<file path="src/rtl/vga_scan_gen_pkg.sv">
`default_nettype none
// ============================================================================
//  Module      : vga_pkg
//  Description : Shared timing defaults, coordinate types and total-count
//                helpers for the VGA scan generator.
//  Revision    : 1.0 - initial release
// ============================================================================
package vga_pkg;

    // Coordinate width; both totals must fit in this many bits
    localparam int COORD_W     = 10;
    localparam int c_coord_max = 1 << COORD_W;

    // 640x480 @ 60 Hz timing defaults
    localparam int c_h_active = 640;
    localparam int c_h_fp     = 16;
    localparam int c_h_sync   = 96;
    localparam int c_h_bp     = 48;
    localparam int c_v_active = 480;
    localparam int c_v_fp     = 10;
    localparam int c_v_sync   = 2;
    localparam int c_v_bp     = 33;

    typedef logic [COORD_W-1:0] coord_t;
    // One bit wider than a coordinate so boundaries equal to 1024 still fit
    typedef logic [COORD_W:0]   coord_ext_t;

    // Pixels per line including all blanking
    function automatic int h_total(input int active, input int fp,
                                   input int sync, input int bp);
        return active + fp + sync + bp;
    endfunction

    // Lines per frame including all blanking
    function automatic int v_total(input int active, input int fp,
                                   input int sync, input int bp);
        return active + fp + sync + bp;
    endfunction

endpackage
`default_nettype wire

</file>
<file path="src/rtl/vga_scan_gen_if.sv">
`default_nettype none
// ============================================================================
//  Module      : vga_scan_gen_if
//  Description : Scan-timing bundle from the VGA scan generator to the
//                drawing pipeline. frame_cnt exists only when
//                VGA_SCAN_FRAME_CNT_EN is defined.
//  Revision    : 1.0 - initial release
// ============================================================================
interface vga_scan_gen_if;
    import vga_pkg::*;

    coord_t     Q_X;
    coord_t     Q_Y;
    logic       hsync;
    logic       vsync;
    logic       video_on;
    logic       pix_tick;
    logic       line_start;
    logic       frame_start;
`ifdef VGA_SCAN_FRAME_CNT_EN
    logic [7:0] frame_cnt;
`endif

`ifdef VGA_SCAN_FRAME_CNT_EN
    modport master (
        output Q_X, Q_Y, hsync, vsync, video_on,
        output pix_tick, line_start, frame_start, frame_cnt
    );
    modport slave (
        input  Q_X, Q_Y, hsync, vsync, video_on,
        input  pix_tick, line_start, frame_start, frame_cnt
    );
`else
    modport master (
        output Q_X, Q_Y, hsync, vsync, video_on,
        output pix_tick, line_start, frame_start
    );
    modport slave (
        input  Q_X, Q_Y, hsync, vsync, video_on,
        input  pix_tick, line_start, frame_start
    );
`endif

endinterface
`default_nettype wire

</file>
<file path="src/rtl/vga_scan_gen_pix_tick_gen.sv">
`default_nettype none
// ============================================================================
//  Module      : pix_tick_gen
//  Description : Divides the system clock into a one-clock pixel strobe.
//                The divider counts 0..CLK_DIV-1 and the strobe is high in
//                the cycle where it holds CLK_DIV-1. With CLK_DIV=1 the
//                strobe is permanently high.
//  Revision    : 1.0 - initial release
// ============================================================================
module pix_tick_gen #(
    parameter int CLK_DIV = 2
) (
    input  logic clk,
    input  logic rst_n,
    output logic pix_tick
);

    localparam int                 c_div_w    = (CLK_DIV > 1) ? $clog2(CLK_DIV) : 1;
    localparam logic [c_div_w-1:0] c_div_last = c_div_w'(CLK_DIV - 1);

    if (CLK_DIV < 1) begin : g_div_check
        $error("pix_tick_gen: CLK_DIV must be at least 1");
    end

    logic [c_div_w-1:0] r_div;
    logic [c_div_w-1:0] w_div_next;
    logic               r_tick;

    // Next divider phase, wrapping after CLK_DIV-1
    always_comb begin
        w_div_next = r_div + c_div_w'(1);
        if (r_div == c_div_last) begin
            w_div_next = '0;
        end
    end

    // Divider phase and the strobe, registered from the next phase so the
    // strobe is a clean flop output aligned with the divider value
    always_ff @(posedge clk) begin
        if (!rst_n) begin
            r_div  <= '0;
            r_tick <= (CLK_DIV == 1);
        end else begin
            r_div  <= w_div_next;
            r_tick <= (w_div_next == c_div_last);
        end
    end

    assign pix_tick = r_tick;

endmodule
`default_nettype wire

</file>
<file path="src/rtl/vga_scan_gen.sv">
`default_nettype none
// ============================================================================
//  Module      : vga_scan_gen
//  Description : VGA raster timing generator. Runs horizontal/vertical scan
//                counters on the pixel strobe and produces registered sync,
//                blanking and line/frame strobes aligned with Q_X/Q_Y.
//                Optional macro VGA_SCAN_FRAME_CNT_EN adds an 8-bit frame
//                counter output on the interface.
//  Revision    : 1.0 - initial release
// ============================================================================
module vga_scan_gen
    import vga_pkg::*;
#(
    parameter int CLK_DIV  = 2,
    parameter int H_ACTIVE = c_h_active,
    parameter int H_FP     = c_h_fp,
    parameter int H_SYNC   = c_h_sync,
    parameter int H_BP     = c_h_bp,
    parameter int V_ACTIVE = c_v_active,
    parameter int V_FP     = c_v_fp,
    parameter int V_SYNC   = c_v_sync,
    parameter int V_BP     = c_v_bp,
    parameter bit SYNC_POL = 1'b0
) (
    input  logic           clk,
    input  logic           rst_n,
    vga_scan_gen_if.master scan
);

    localparam int c_h_total = h_total(H_ACTIVE, H_FP, H_SYNC, H_BP);
    localparam int c_v_total = v_total(V_ACTIVE, V_FP, V_SYNC, V_BP);

    if (c_h_total > c_coord_max) begin : g_h_total_check
        $error("vga_scan_gen: horizontal total exceeds coordinate range");
    end
    if (c_v_total > c_coord_max) begin : g_v_total_check
        $error("vga_scan_gen: vertical total exceeds coordinate range");
    end

    localparam coord_t     c_h_last       = coord_t'(c_h_total - 1);
    localparam coord_t     c_v_last       = coord_t'(c_v_total - 1);
    localparam coord_ext_t c_h_active_e   = coord_ext_t'(H_ACTIVE);
    localparam coord_ext_t c_v_active_e   = coord_ext_t'(V_ACTIVE);
    localparam coord_ext_t c_h_sync_start = coord_ext_t'(H_ACTIVE + H_FP);
    localparam coord_ext_t c_h_sync_end   = coord_ext_t'(H_ACTIVE + H_FP + H_SYNC);
    localparam coord_ext_t c_v_sync_start = coord_ext_t'(V_ACTIVE + V_FP);
    localparam coord_ext_t c_v_sync_end   = coord_ext_t'(V_ACTIVE + V_FP + V_SYNC);

    logic       w_tick;
    coord_t     r_qx;
    coord_t     r_qy;
    coord_t     w_qx_next;
    coord_t     w_qy_next;
    logic       w_line_wrap;
    logic       w_frame_wrap;
    coord_ext_t w_qx_ext;
    coord_ext_t w_qy_ext;
    logic       w_hs_active;
    logic       w_vs_active;
    logic       w_video_next;
    logic       r_hsync;
    logic       r_vsync;
    logic       r_video_on;
    logic       r_line_start;
    logic       r_frame_start;

    pix_tick_gen #(
        .CLK_DIV (CLK_DIV)
    ) u_pix_tick_gen (
        .clk      (clk),
        .rst_n    (rst_n),
        .pix_tick (w_tick)
    );

    // Next scan position: advance one pixel per tick, wrapping line and frame
    always_comb begin
        w_qx_next    = r_qx;
        w_qy_next    = r_qy;
        w_line_wrap  = 1'b0;
        w_frame_wrap = 1'b0;
        if (w_tick) begin
            if (r_qx == c_h_last) begin
                w_qx_next   = '0;
                w_line_wrap = 1'b1;
                if (r_qy == c_v_last) begin
                    w_qy_next    = '0;
                    w_frame_wrap = 1'b1;
                end else begin
                    w_qy_next = r_qy + coord_t'(1);
                end
            end else begin
                w_qx_next = r_qx + coord_t'(1);
            end
        end
    end

    // Sync and blanking decoded from the next position so the registered
    // versions change on the same edge as the counters
    always_comb begin
        w_qx_ext     = coord_ext_t'(w_qx_next);
        w_qy_ext     = coord_ext_t'(w_qy_next);
        w_hs_active  = (w_qx_ext >= c_h_sync_start) && (w_qx_ext < c_h_sync_end);
        w_vs_active  = (w_qy_ext >= c_v_sync_start) && (w_qy_ext < c_v_sync_end);
        w_video_next = (w_qx_ext < c_h_active_e) && (w_qy_ext < c_v_active_e);
    end

    // Scan counters, registered decode and strobes; reset parks the scan on
    // the last pixel of the frame so the first tick lands on (0,0)
    always_ff @(posedge clk) begin
        if (!rst_n) begin
            r_qx          <= c_h_last;
            r_qy          <= c_v_last;
            r_hsync       <= ~SYNC_POL;
            r_vsync       <= ~SYNC_POL;
            r_video_on    <= 1'b0;
            r_line_start  <= 1'b0;
            r_frame_start <= 1'b0;
        end else begin
            r_qx          <= w_qx_next;
            r_qy          <= w_qy_next;
            r_hsync       <= w_hs_active ? SYNC_POL : ~SYNC_POL;
            r_vsync       <= w_vs_active ? SYNC_POL : ~SYNC_POL;
            r_video_on    <= w_video_next;
            r_line_start  <= w_line_wrap;
            r_frame_start <= w_frame_wrap;
        end
    end

`ifdef VGA_SCAN_FRAME_CNT_EN
    logic [7:0] r_frame_cnt;

    // Frame counter for animation; steps on each frame-start cycle
    always_ff @(posedge clk) begin
        if (!rst_n) begin
            r_frame_cnt <= 8'd0;
        end else if (r_frame_start) begin
            r_frame_cnt <= r_frame_cnt + 8'd1;
        end
    end

    assign scan.frame_cnt = r_frame_cnt;
`endif

    assign scan.Q_X         = r_qx;
    assign scan.Q_Y         = r_qy;
    assign scan.hsync       = r_hsync;
    assign scan.vsync       = r_vsync;
    assign scan.video_on    = r_video_on;
    assign scan.pix_tick    = w_tick;
    assign scan.line_start  = r_line_start;
    assign scan.frame_start = r_frame_start;

endmodule
`default_nettype wire

</file>
<file path="src/flat_wrapper.sv">
// flat-port wrapper written by rule: the top's interface ports become plain ports
module vga_scan_gen_flat import vga_pkg::*;
#(
    parameter int CLK_DIV  = 2,
    parameter int H_ACTIVE = c_h_active,
    parameter int H_FP     = c_h_fp,
    parameter int H_SYNC   = c_h_sync,
    parameter int H_BP     = c_h_bp,
    parameter int V_ACTIVE = c_v_active,
    parameter int V_FP     = c_v_fp,
    parameter int V_SYNC   = c_v_sync,
    parameter int V_BP     = c_v_bp,
    parameter bit SYNC_POL = 1'b0
)
  (clk, rst_n, scan_Q_X, scan_Q_Y, scan_hsync, scan_vsync, scan_video_on, scan_pix_tick, scan_line_start, scan_frame_start);
  vga_scan_gen_if scan_i ();
  input  logic clk;
  input  logic rst_n;
  output wire logic [$bits(scan_i.Q_X)-1:0] scan_Q_X;
  output wire logic [$bits(scan_i.Q_Y)-1:0] scan_Q_Y;
  output wire logic [$bits(scan_i.hsync)-1:0] scan_hsync;
  output wire logic [$bits(scan_i.vsync)-1:0] scan_vsync;
  output wire logic [$bits(scan_i.video_on)-1:0] scan_video_on;
  output wire logic [$bits(scan_i.pix_tick)-1:0] scan_pix_tick;
  output wire logic [$bits(scan_i.line_start)-1:0] scan_line_start;
  output wire logic [$bits(scan_i.frame_start)-1:0] scan_frame_start;
  assign scan_Q_X = scan_i.Q_X;
  assign scan_Q_Y = scan_i.Q_Y;
  assign scan_hsync = scan_i.hsync;
  assign scan_vsync = scan_i.vsync;
  assign scan_video_on = scan_i.video_on;
  assign scan_pix_tick = scan_i.pix_tick;
  assign scan_line_start = scan_i.line_start;
  assign scan_frame_start = scan_i.frame_start;
  vga_scan_gen #(.CLK_DIV(CLK_DIV), .H_ACTIVE(H_ACTIVE), .H_FP(H_FP), .H_SYNC(H_SYNC), .H_BP(H_BP), .V_ACTIVE(V_ACTIVE), .V_FP(V_FP), .V_SYNC(V_SYNC), .V_BP(V_BP), .SYNC_POL(SYNC_POL)) u_core (.clk(clk), .rst_n(rst_n), .scan(scan_i));
endmodule
</file>
<file path="config.mk">
export PLATFORM = ihp-sg13g2
export DESIGN_NAME = vga_scan_gen_flat
export DESIGN_NICKNAME = d
export VERILOG_FILES = /design/src/rtl/vga_scan_gen_pkg.sv /design/src/rtl/vga_scan_gen_if.sv /design/src/rtl/vga_scan_gen_pix_tick_gen.sv /design/src/rtl/vga_scan_gen.sv /design/src/flat_wrapper.sv
export SDC_FILE = /design/constraint.sdc
export NUM_CORES = 1
export LEC_CHECK = 0
export CORE_AREA = 18 18 81 84
export CTS_BUF_LIST = sg13g2_buf_8
export DETAILED_ROUTE_END_ITERATION = 8
export DIE_AREA = 0 0 99 102
export DONT_BUFFER_PORTS = 1
export PLACE_DENSITY_LB_ADDON = 0.25
export SYNTH_ARGS = -nofsm -noshare
export SYNTH_HDL_FRONTEND = slang
export SYNTH_SLANG_ARGS = --single-unit
</file>
<file path="constraint.sdc">
create_clock -name clk -period 1.8 [get_ports clk]
set_input_delay 0.54 -clock clk [delete_from_list [all_inputs] [get_ports clk]]
set_output_delay 0.54 -clock clk [all_outputs]
set_load 0.05 [all_outputs]
</file>
==> flow_summary.ini, run 1 <==
[route]
routed_wl_um = 3960
detail_route.first_pass.iterations = 4
drc = 0
wl_metal3_um = 1650
detail_route.wirelength.metal2_um = 2210
antenna_left = 0
drt-wirelength-per-cell_um = 22.6
count_of_vias_placed_by_the_detailed_router = 984
topRoutingLayerUsed = Metal4
metal4_routed_length_um = 97
route.detailed.vias_per_inst = 5.62
first_iter_violations = 62

[finish]
final_net_count = 177
highest_count_cells_in_the_layout_ignoring_fill_and_taps = sg13g2_dfrbpq_1 (26), sg13g2_tiehi (26), sg13g2_buf_1 (16)
fillers = 190
stdcell_area_um2 = 2720
areaGrowthSynthToFinish_pct = 16.9
antenna_cells_inserted = 0
layout-drive-gt1-share_pct = 6.86
layoutNonFillerInstCount = 175
final_core_utilization_pct = 67.9

[setup_path]
timing.critical_path.required_ns = 1.82
timing.critical_path.slowest_cell_delay_ns = 0.38
worstPathBufferInverterCount = 0
setup.worst_path.end_class = register
ff2ff_path_depth = 6
critical_path.cell_chain = nand2_1, nor3_1, nand4_1, xnor2_1, o21ai_1, nand3b_1
worst_path_dominant_cell_family = simple AND/OR/NAND/NOR gates
crit_path_max_fanout = 6
worst-setup-path-type = reg -> reg
setup.worst_path.start_class = register
slowest_stage = sg13g2_dfrbpq_1
timing.critical_path.arrival_ns = 1.43
cp.depth = 6

[cts]
max-clock-path-buffers = 2
cts_made_buffers = 5
cts-hold-fix-buffers = 0
cts_sinks = 26
cts_root_buffer = sg13g2_buf_8
post-cts-setup-buffer-count = 0
cts_tree = done
clock_transition_at_the_register_clock_pins_on_the_worst_setup_and_hold_paths_after_cts_ns = 0.03
cts-htree-levels = 2
cts_resized = 0
worst_skew_pair.late_latency_ns = 0.14

[timing]
timing.clock.skew_ns = 0.00340
period_needed_ns = 1.41
timing.slew.headroom_pct = 87.1
final.setup.worst_slack_ns = 0.393
drv_slew = 0
max_slew.worst_pin.slew_ns = 0.324
grt_setup_unrepaired = no
post-route-period-util_pct = 78.2
setup-tns-final_ns = 0
fin_hold_ws_ns = 0.372
finalHoldViolations = 0
number_of_max_fanout_violations_in_the_final_report = 0
max_freq_ghz = 0.711
timing.final.setup_violations = 0

[place]
buffer_ports.inserted = 0
place_congestion = 0.480
place_worst_setup_slack_ns = 0.416
post-dp-hpwl_um = 3200
placedCellCount = 168
placed_cell_area_um2 = 2590

[outcome]
status = completed

[grt]
grt_pass1_wl_um = 6470
gr-usage-all-layers_pct = 5.87
grt_max_degree = 13
overflow = 0
number_of_antenna_violations_at_the_first_check_in_global_routing = 0
first_global_vias = 994

[floorplanning]
die_area_um2 = 10100
die_height_um = 102
n_tap_cell = 0
ios = 28
core.rowCount = 17
core-area_um2 = 4010
initial_utilization_pct = 58.1
dieWidth_um = 99

[synthesis]
post_synth_instance_area_um2 = 2330
total_of_flip_flops_plus_latches_after_synthesis = 26
postSynthCellCount = 131
synthDistinctLibCells = 31
syn_avg_cell_area_um2 = 17.8
ys_seq_area_share_pct = 54.7
ys_warn_count = 1

[power_and_ir_drop]
cellPowerDensity_nw_per_um2 = 507
static-leakage-power_nw = 94.0
post-layout-total-power_mw = 1.38
power.ir.vdd_worst_v = 0.00994

[job]
drv_cap = 0

[min_path]
worstHoldPathType = reg -> reg
hold_path_depth = 2
[registers in the layout, summed over array words and instances (netlist names)]
name and cells:
u_core.scan.Q_X 10, u_core.scan.Q_Y 10, u_core.scan.frame_start 1, u_core.scan.hsync 1, u_core.scan.line_start 1, u_core.scan.video_on 1, u_core.scan.vsync 1, u_core.u_pix_tick_gen.r_div 1
[path summary, 6_finish.rpt]
kind,startpoint,endpoint,slack (ns)
worst min register to register,u_core.scan.Q_X[3],u_core.scan.Q_X[3],0.37
worst max register to register,u_core.scan.Q_Y[0],u_core.scan.vsync,0.39
worst min-delay path,u_core.scan.Q_X[3],u_core.scan.Q_X[3],0.37
worst max-delay path,u_core.scan.Q_Y[0],u_core.scan.vsync,0.39
[area by class of cell]
class / count / area [um^2] / share of cell area (%)
inverter: 4 / 21.8 / 0.799
multi-input combinational: 96 / 994 / 36.5
clock inverter: 2 / 10.9 / 0.400
timing repair buffer: 16 / 116 / 4.26
clock buffer: 5 / 118 / 4.33
sequential: 26 / 1270 / 46.8
tie: 26 / 189 / 6.93
[cells by family (layout without fill, tap and decap cells)]
family | Yosys count | count (layout) | share of synthesized area [%]
AOI/OAI and AO/OA | 13 | 13 | 5.53
other | 1 | 26 | 0.312
xor gates and xnor gates | 12 | 12 | 7.48
and+or+nand+nor | 70 | 70 | 28.9
muxes | 1 | 1 | 0.779
buffers and inverters | 8 | 27 | 2.34
DFF | 26 | 26 | 54.7
[routing by layer]
metal / track usage [%] / up-vias
Metal5: 0 / -
Metal4: 0 / 0
Metal3: 8.81 / 22
Metal2: 15.3 / 430
Metal1: - / 532
[power by group]
part	internal (mW)	switching [mW]
sequential	0.803	0.0415
clock	0.208	0.137
combinational	0.0578	0.131
[synthesized netlist by cell type]
master | n | area, um^2
sg13g2_nand2_2 | 1 | 10.9
sg13g2_or2_1 | 1 | 9.07
sg13g2_nand2_1 | 10 | 72.6
sg13g2_buf_1 | 2 | 14.5
sg13g2_and2_1 | 6 | 54.4
sg13g2_tiehi | 1 | 7.26
sg13g2_buf_2 | 2 | 18.1
sg13g2_nor3_2 | 1 | 16.3
sg13g2_nor2_2 | 2 | 21.8
sg13g2_nor2_1 | 15 | 109
sg13g2_nor4_1 | 2 | 21.8
sg13g2_a21oi_1 | 4 | 36.3
sg13g2_and4_1 | 2 | 29.0
sg13g2_nand3b_1 | 2 | 25.4
sg13g2_nor3_1 | 5 | 45.4
sg13g2_a22oi_1 | 1 | 10.8
sg13g2_or4_1 | 1 | 14.5
sg13g2_nand2b_1 | 4 | 36.3
sg13g2_a221oi_1 | 1 | 14.5
sg13g2_nor2b_2 | 1 | 12.7
sg13g2_and3_1 | 1 | 12.7
sg13g2_a21o_1 | 1 | 12.7
sg13g2_xnor2_1 | 4 | 58.1
sg13g2_nand3_1 | 8 | 72.6
sg13g2_mux2_1 | 1 | 18.1
sg13g2_nor4_2 | 2 | 43.5
sg13g2_inv_1 | 4 | 21.8
sg13g2_nand4_1 | 6 | 65.3
sg13g2_o21ai_1 | 6 | 54.4
sg13g2_xor2_1 | 8 | 116
sg13g2_dfrbpq_1 | 26 | 1270
[worst register-to-register path, stage delays in order (launching register included)]
cell,delay [ns]
sg13g2_dfrbpq_1,0.38
sg13g2_nand2_1,0.16
sg13g2_nor3_1,0.18
sg13g2_nand4_1,0.18
sg13g2_xnor2_1,0.12
sg13g2_o21ai_1,0.15
sg13g2_nand3b_1,0.11
No activity file was read; power rests on OpenSTA's default activity.
==> run 2, diff against run 1 <==
Settings changed: ABC_AREA from default to 1, CORE_AREA 18 18 81 84 to default, CORE_UTILIZATION from default to 61, DIE_AREA 0 0 99 102 to default.
Clock period 1.8 ns to 1.45 ns, I/O delays scaled along.
==> run 2 against run 1 <==
Net effect: worst hold slack worse by 0.027 ns; cell count grew 31%; combinational power grew 50%; sequential cell count stayed put; first-iteration DRC count rose by 81%; maximum frequency rose by 4.3%; clock power grew 23%; largest power group unchanged.
==> flow_summary.ini, run 2 <==
[synthesis]
post_synth_mux_area_share_pct = 0
yosys.area.top_type_share_pct = 51.4
yosys.cell_count.top_type = sg13g2_nand2_1
synth_top_cell_by_area = sg13g2_dfrbpq_1
synthSimpleGateAreaFrac_pct = 34.6
synth_area_leaders = sg13g2_dfrbpq_1 (51%), sg13g2_nand2_1 (9.7%), sg13g2_nand3_1 (6.6%)
synthDistinctLibCells = 24
total_of_flip_flops_plus_latches_after_synthesis = 26
synth_flop_cell = sg13g2_dfrbpq_1
fraction_of_the_mapped_netlist_area_in_compound_gates_pct = 4.03
synth_comb_area_leader = simple AND/OR/NAND/NOR gates
synth_top_cells_by_count = sg13g2_nand2_1 (33), sg13g2_dfrbpq_1 (26), sg13g2_nor2_1 (21)
xor_xnor_share_of_the_synthesized_area_pct = 4.69
postSynthCellCount = 167
post_synth_instance_area_um2 = 2480
ys_warn_count = 1
ys_seq_area_share_pct = 51.4
syn_avg_cell_area_um2 = 14.8

[outcome]
status = completed

[route]
routed_wl_um = 4590
drt-wirelength-per-cell_um = 20.0
first_iter_violations = 112
route.detailed.vias_per_inst = 5.51
drc = 0
count_of_vias_placed_by_the_detailed_router = 1262
antenna_left = 0
detail_route.first_pass.iterations = 4

[timing]
period_needed_ns = 1.35
timing.final.setup_violations = 0
max_slew.worst_pin.slew_ns = 0.279
post-route-period-util_pct = 93.0
finalHoldViolations = 0
timing.clock.skew_ns = 0.00401
number_of_max_fanout_violations_in_the_final_report = 0
max_freq_ghz = 0.741
drv_slew = 0
fin_hold_ws_ns = 0.344
timing.slew.headroom_pct = 88.9

[place]
placed_cell_area_um2 = 2820
buffer_ports.inserted = 0
placedCellCount = 214
post-dp-hpwl_um = 3600
place_congestion = 0.465

[power_and_ir_drop]
static-leakage-power_nw = 67.2
cellPowerDensity_nw_per_um2 = 569
post-layout-total-power_mw = 1.72
power.ir.vdd_worst_v = 0.00537

[finish]
final_net_count = 231
stdcell_area_um2 = 3030
antenna_cells_inserted = 0
fillers = 160
areaGrowthSynthToFinish_pct = 22.1
mostFrequentLayoutCell = sg13g2_nand2_1
layout-drive-gt1-share_pct = 9.17
highest_count_cells_in_the_layout_ignoring_fill_and_taps = sg13g2_nand2_1 (32), sg13g2_buf_1 (30), sg13g2_dfrbpq_1 (26), sg13g2_tiehi (26), sg13g2_nor2_1 (19)
layoutNonFillerInstCount = 229

[floorplanning]
initial_utilization_pct = 64.7
die_area_um2 = 9750
n_tap_cell = 0
core-area_um2 = 3830
die_height_um = 98.7
core.rowCount = 16
dieWidth_um = 98.7
ios = 28

[min_path]
hp-start = u_core.scan.Q_Y[9]
worstHoldPathType = reg -> reg

[grt]
grt_pass1_wl_um = 7230
grt_max_degree = 14
gr-usage-all-layers_pct = 6.92
overflow = 0
first_global_vias = 1142
number_of_antenna_violations_at_the_first_check_in_global_routing = 0

[cts]
worst_skew_pair.late_latency_ns = 0.14
clock_transition_at_the_register_clock_pins_on_the_worst_setup_and_hold_paths_after_cts_ns = 0.03
cts-hold-fix-buffers = 0
cts-htree-levels = 2
cts_made_buffers = 5
cts_sinks = 26
cts_root_buffer = sg13g2_buf_8
max-clock-path-buffers = 2
cts_tree = done

[setup_path]
timing.critical_path.required_ns = 1.48
timing.critical_path.from = u_core.scan.Q_X[0]
crit_path_max_fanout = 4
worst_setup_path_endpoint = u_core.scan.video_on
ff2ff_path_depth = 11
setup.worst_path.start_class = register
worst-setup-path-type = reg -> reg
timing.critical_path.arrival_ns = 1.38
regToRegStartpoint = u_core.scan.Q_X[0]
rrSetupSlack_ns = 0.10
setup.worst_path.end_class = register
reg2reg_to = u_core.scan.video_on

[job]
drv_cap = 0
[run 2: changes by cell type after synthesis, moves of 5 or more]
cell            delta
sg13g2_inv_1      +12
sg13g2_nand2_1    +23
sg13g2_nand3_1    +10
sg13g2_nor2_1      +6
sg13g2_nor2b_1     +5
sg13g2_xor2_1      -7
[run 2: area by class of cell]
cell class	count	area, um^2	area share (%)
clock buffers	5	118	3.90
multi-input cells	119	1090	35.9
tie cells	26	189	6.24
flip-flops and latches	26	1270	42.1
clock inverters	2	10.9	0.360
inverters	19	109	3.60
repair buffers	32	241	7.97
[run 2: worst min path at each step]
stage,end,slack [ns],cells after the start
6_report,u_core.scan.frame_start,0.34,2
5_1_grt,u_core.scan.Q_Y[2],0.36,1
4_1_cts,u_core.scan.frame_start,0.34,2
3_5_place_dp,u_core.scan.frame_start,0.32,2
3_3_place_gp,u_core.scan.frame_start,0.32,2
2_1_floorplan,u_core.u_pix_tick_gen.r_div,0.44,1
[run 2: report_power, final]
group / switching (mW) / internal, mW / total [mW]
clock: 0.166 / 0.259 / 0.425
combinational: 0.200 / 0.0842 / 0.284
sequential: 0.0225 / 0.990 / 1.01
[run 2: kinds of logic (layout without fill, tap and decap cells)]
group | after synthesis | in the layout
flops | 26 | 26
xor+xnor | 8 | 8
simple gates | 100 | 100
buf+inv | 21 | 58
other cells | 1 | 26
compound gates | 11 | 11
[run 2: metal layers]
| metal | up-vias | share of wire, % | wire length [um] | track usage [%] |
|---|---|---|---|---|
| Metal1 | 653 | - | - | - |
| Metal4 | 0 | 6.1 | 279 | 0.103 |
| Metal3 | 61 | 40 | 1850 | 9.86 |
| Metal2 | 548 | 53 | 2460 | 18.9 |
| Metal5 | - | 0 | 0 | 0 |
[run 2: per-stage QoR]
step                      util (%)  setup TNS [ns]  setup slack, ns
final                         79.0               0            0.101
after global routing          79.0          -0.129          -0.0832
after CTS                     76.9               0           0.0749
after detailed placement      73.6               0           0.0864
after global placement        73.6               0            0.173
after floorplan                  -               0           0.0992
[run 2: critical path, stage by stage (launching register included)]
cell,delay (ns)
sg13g2_dfrbpq_1,0.22
sg13g2_nand2_2,0.09
sg13g2_inv_2,0.06
sg13g2_nand3_1,0.14
sg13g2_nor3_2,0.17
sg13g2_nand3_1,0.17
sg13g2_buf_1,0.11
sg13g2_nand2_1,0.03
sg13g2_nor2b_1,0.04
sg13g2_nor2_1,0.08
sg13g2_nand2_1,0.06
sg13g2_nor2b_1,0.07
[run 2: timing repair]
action                                  CTS  global route
setup buffers                             0             8
resized for setup                         0             4
endpoints found under the setup margin    0             4
==> run 3, diff against run 2 <==
Settings changed: MAX_ROUTING_LAYER from default to Metal4.
==> run 3 against run 2 <==
Net effect: sequential power is essentially flat; worst hold slack lost 0.0067 ns; clock power is essentially flat; setup slack gained 0.0071 ns; wire length grew 0.39%; global-route usage grew 2.7 points; combinational power is essentially flat; cell count is the same; die area is the same; maximum frequency grew 0.53%; first-iteration DRC count shrank 2.7%; largest power group unchanged.
==> flow_summary.ini, run 3 (synthesis results as in run 2) <==
[timing]
number_of_max_fanout_violations_in_the_final_report = 0
drv_slew = 0
max_freq_ghz = 0.745
post-route-period-util_pct = 92.5
timing.slew.headroom_pct = 88.9
timing.clock.skew_ns = 0.00426
period_needed_ns = 1.34
final.setup.worst_slack_ns = 0.108
timing.final.setup_violations = 0
finalHoldViolations = 0
max_slew.worst_pin.slew_ns = 0.279
setup-tns-final_ns = 0

[route]
routed_wl_um = 4610
detail_route.first_pass.iterations = 4
route.detailed.vias_per_inst = 5.48
count_of_vias_placed_by_the_detailed_router = 1255
antenna_left = 0
drt-wirelength-per-cell_um = 20.1
drc = 0
first_iter_violations = 109

[setup_path]
reg2reg_to = u_core.scan.video_on
slowest_stage = sg13g2_dfrbpq_1
rrSetupSlack_ns = 0.11
ff2ff_path_depth = 11
setup.worst_path.start_class = register
timing.critical_path.required_ns = 1.48
worst_path_dominant_cell_family = simple AND/OR/NAND/NOR gates
regToRegStartpoint = u_core.scan.Q_X[0]
critical_path.cell_chain = nand2_2, inv_2, nand3_1, nor3_2, nand3_1, buf_1, nand2_1, nor2b_1, nor2_1, nand2_1, nor2b_1
worst-setup-path-type = reg -> reg
timing.critical_path.arrival_ns = 1.37
crit_path_max_fanout = 4
setup.worst_path.end_class = register
timing.critical_path.slowest_cell_delay_ns = 0.22
worstPathBufferInverterCount = 2
timing.critical_path.from = u_core.scan.Q_X[0]

[outcome]
status = completed

[place]
post-dp-hpwl_um = 3600
place_worst_setup_slack_ns = 0.0864
place_congestion = 0.573
buffer_ports.inserted = 0
placed_cell_area_um2 = 2820

[cts]
cts_tree = done
cts_sinks = 26
clock_transition_at_the_register_clock_pins_on_the_worst_setup_and_hold_paths_after_cts_ns = 0.03
cts-hold-fix-buffers = 0
worst_skew_pair.late_latency_ns = 0.14
cts_made_buffers = 5
cts_root_buffer = sg13g2_buf_8
max-clock-path-buffers = 2
cts-htree-levels = 2

[floorplanning]
core.rowCount = 16
core-area_um2 = 3830
n_tap_cell = 0
initial_utilization_pct = 64.7
die_height_um = 98.7
dieWidth_um = 98.7
ios = 28
die_area_um2 = 9750

[power_and_ir_drop]
cellPowerDensity_nw_per_um2 = 569
static-leakage-power_nw = 67.3
post-layout-total-power_mw = 1.72
power.ir.vdd_worst_v = 0.00537

[finish]
layout.area.seq_um2 = 1270
area_taken_by_multi_input_logic_gates_um2 = 1090
layout-drive-gt1-share_pct = 9.61
areaGrowthSynthToFinish_pct = 22.2
stdcell_area_um2 = 3030
mostFrequentLayoutCell = sg13g2_nand2_1
final_core_utilization_pct = 79.0
highest_count_cells_in_the_layout_ignoring_fill_and_taps = sg13g2_nand2_1 (32), sg13g2_buf_1 (29), sg13g2_dfrbpq_1 (26), sg13g2_tiehi (26), sg13g2_nor2_1 (19)
final_net_count = 231
fillers = 159
antenna_cells_inserted = 0

[min_path]
hold-path-endpoint = u_core.scan.frame_start
hold_path_depth = 2
worstHoldPathType = reg -> reg
hp-start = u_core.scan.Q_Y[9]

[grt]
grt_pass1_wl_um = 7240
grt_max_degree = 14
overflow = 0
number_of_antenna_violations_at_the_first_check_in_global_routing = 0
first_global_vias = 1157
gr-usage-all-layers_pct = 9.66

[job]
drv_cap = 0
-- run 3: changes by cell type in the layout (fill, tap and decap cells not counted) --
cell          change
sg13g2_buf_2      +1
sg13g2_buf_1      -1
-- run 3: layout make-up --
type | count | area share [%]
inverter | 19 | 3.59
timing repair buffer | 32 | 8.03
clock buffer | 5 | 3.89
sequential | 26 | 42.1
clock inverter | 2 | 0.359
multi-input combinational | 119 | 35.8
tie | 26 | 6.23
-- run 3: per-layer routing --
metal	wire length (um)	vias to the layer above	part of all wire, %	GRT usage, %
Metal2	2550	551	55	18.9
Metal4	217	0	4.7	0.103
Metal3	1840	51	40	9.86
Metal5	0	-	0	-
Metal1	-	653	-	-
-- run 3: how the worst max path moves through the flow --
stage / to / slack [ns] / cells past startpoint
2_1_floorplan: u_core.scan.vsync / 0.1 / 9
3_3_place_gp: u_core.scan.vsync / 0.17 / 8
3_5_place_dp: u_core.scan.video_on / 0.09 / 8
4_1_cts: u_core.scan.video_on / 0.07 / 8
5_1_grt: u_core.scan.video_on / -0.08 / 11
6_report: u_core.scan.video_on / 0.11 / 11
-- run 3: metrics by stage --
stage	hold WS (ns)	std cells
2_1_floorplan	0.444	192
3_3_place_gp	0.324	214
3_5_place_dp	0.324	214
4_1_cts	0.336	221
5_1_grt	0.361	229
6_report	0.338	229
-- run 3: where the power goes --
| part | internal [mW] | switching [mW] |
|---|---|---|
| registers | 0.990 | 0.0226 |
| clock network | 0.259 | 0.166 |
| logic | 0.0849 | 0.200 |
-- run 3: worst register-to-register path: stages (launching register included) --
cell and delay (ns):
sg13g2_dfrbpq_1 0.22, sg13g2_nand2_2 0.10, sg13g2_inv_2 0.06, sg13g2_nand3_1 0.14
sg13g2_nor3_2 0.16, sg13g2_nand3_1 0.17, sg13g2_buf_1 0.11, sg13g2_nand2_1 0.03
sg13g2_nor2b_1 0.04, sg13g2_nor2_1 0.08, sg13g2_nand2_1 0.06, sg13g2_nor2b_1 0.07
-- run 3: what timing repair did --
action | in CTS | in global routing
endpoints found under the hold margin | 0 | 0
gates resized for setup | 0 | 4
setup endpoints to repair | 0 | 4
setup buffers | 0 | 8
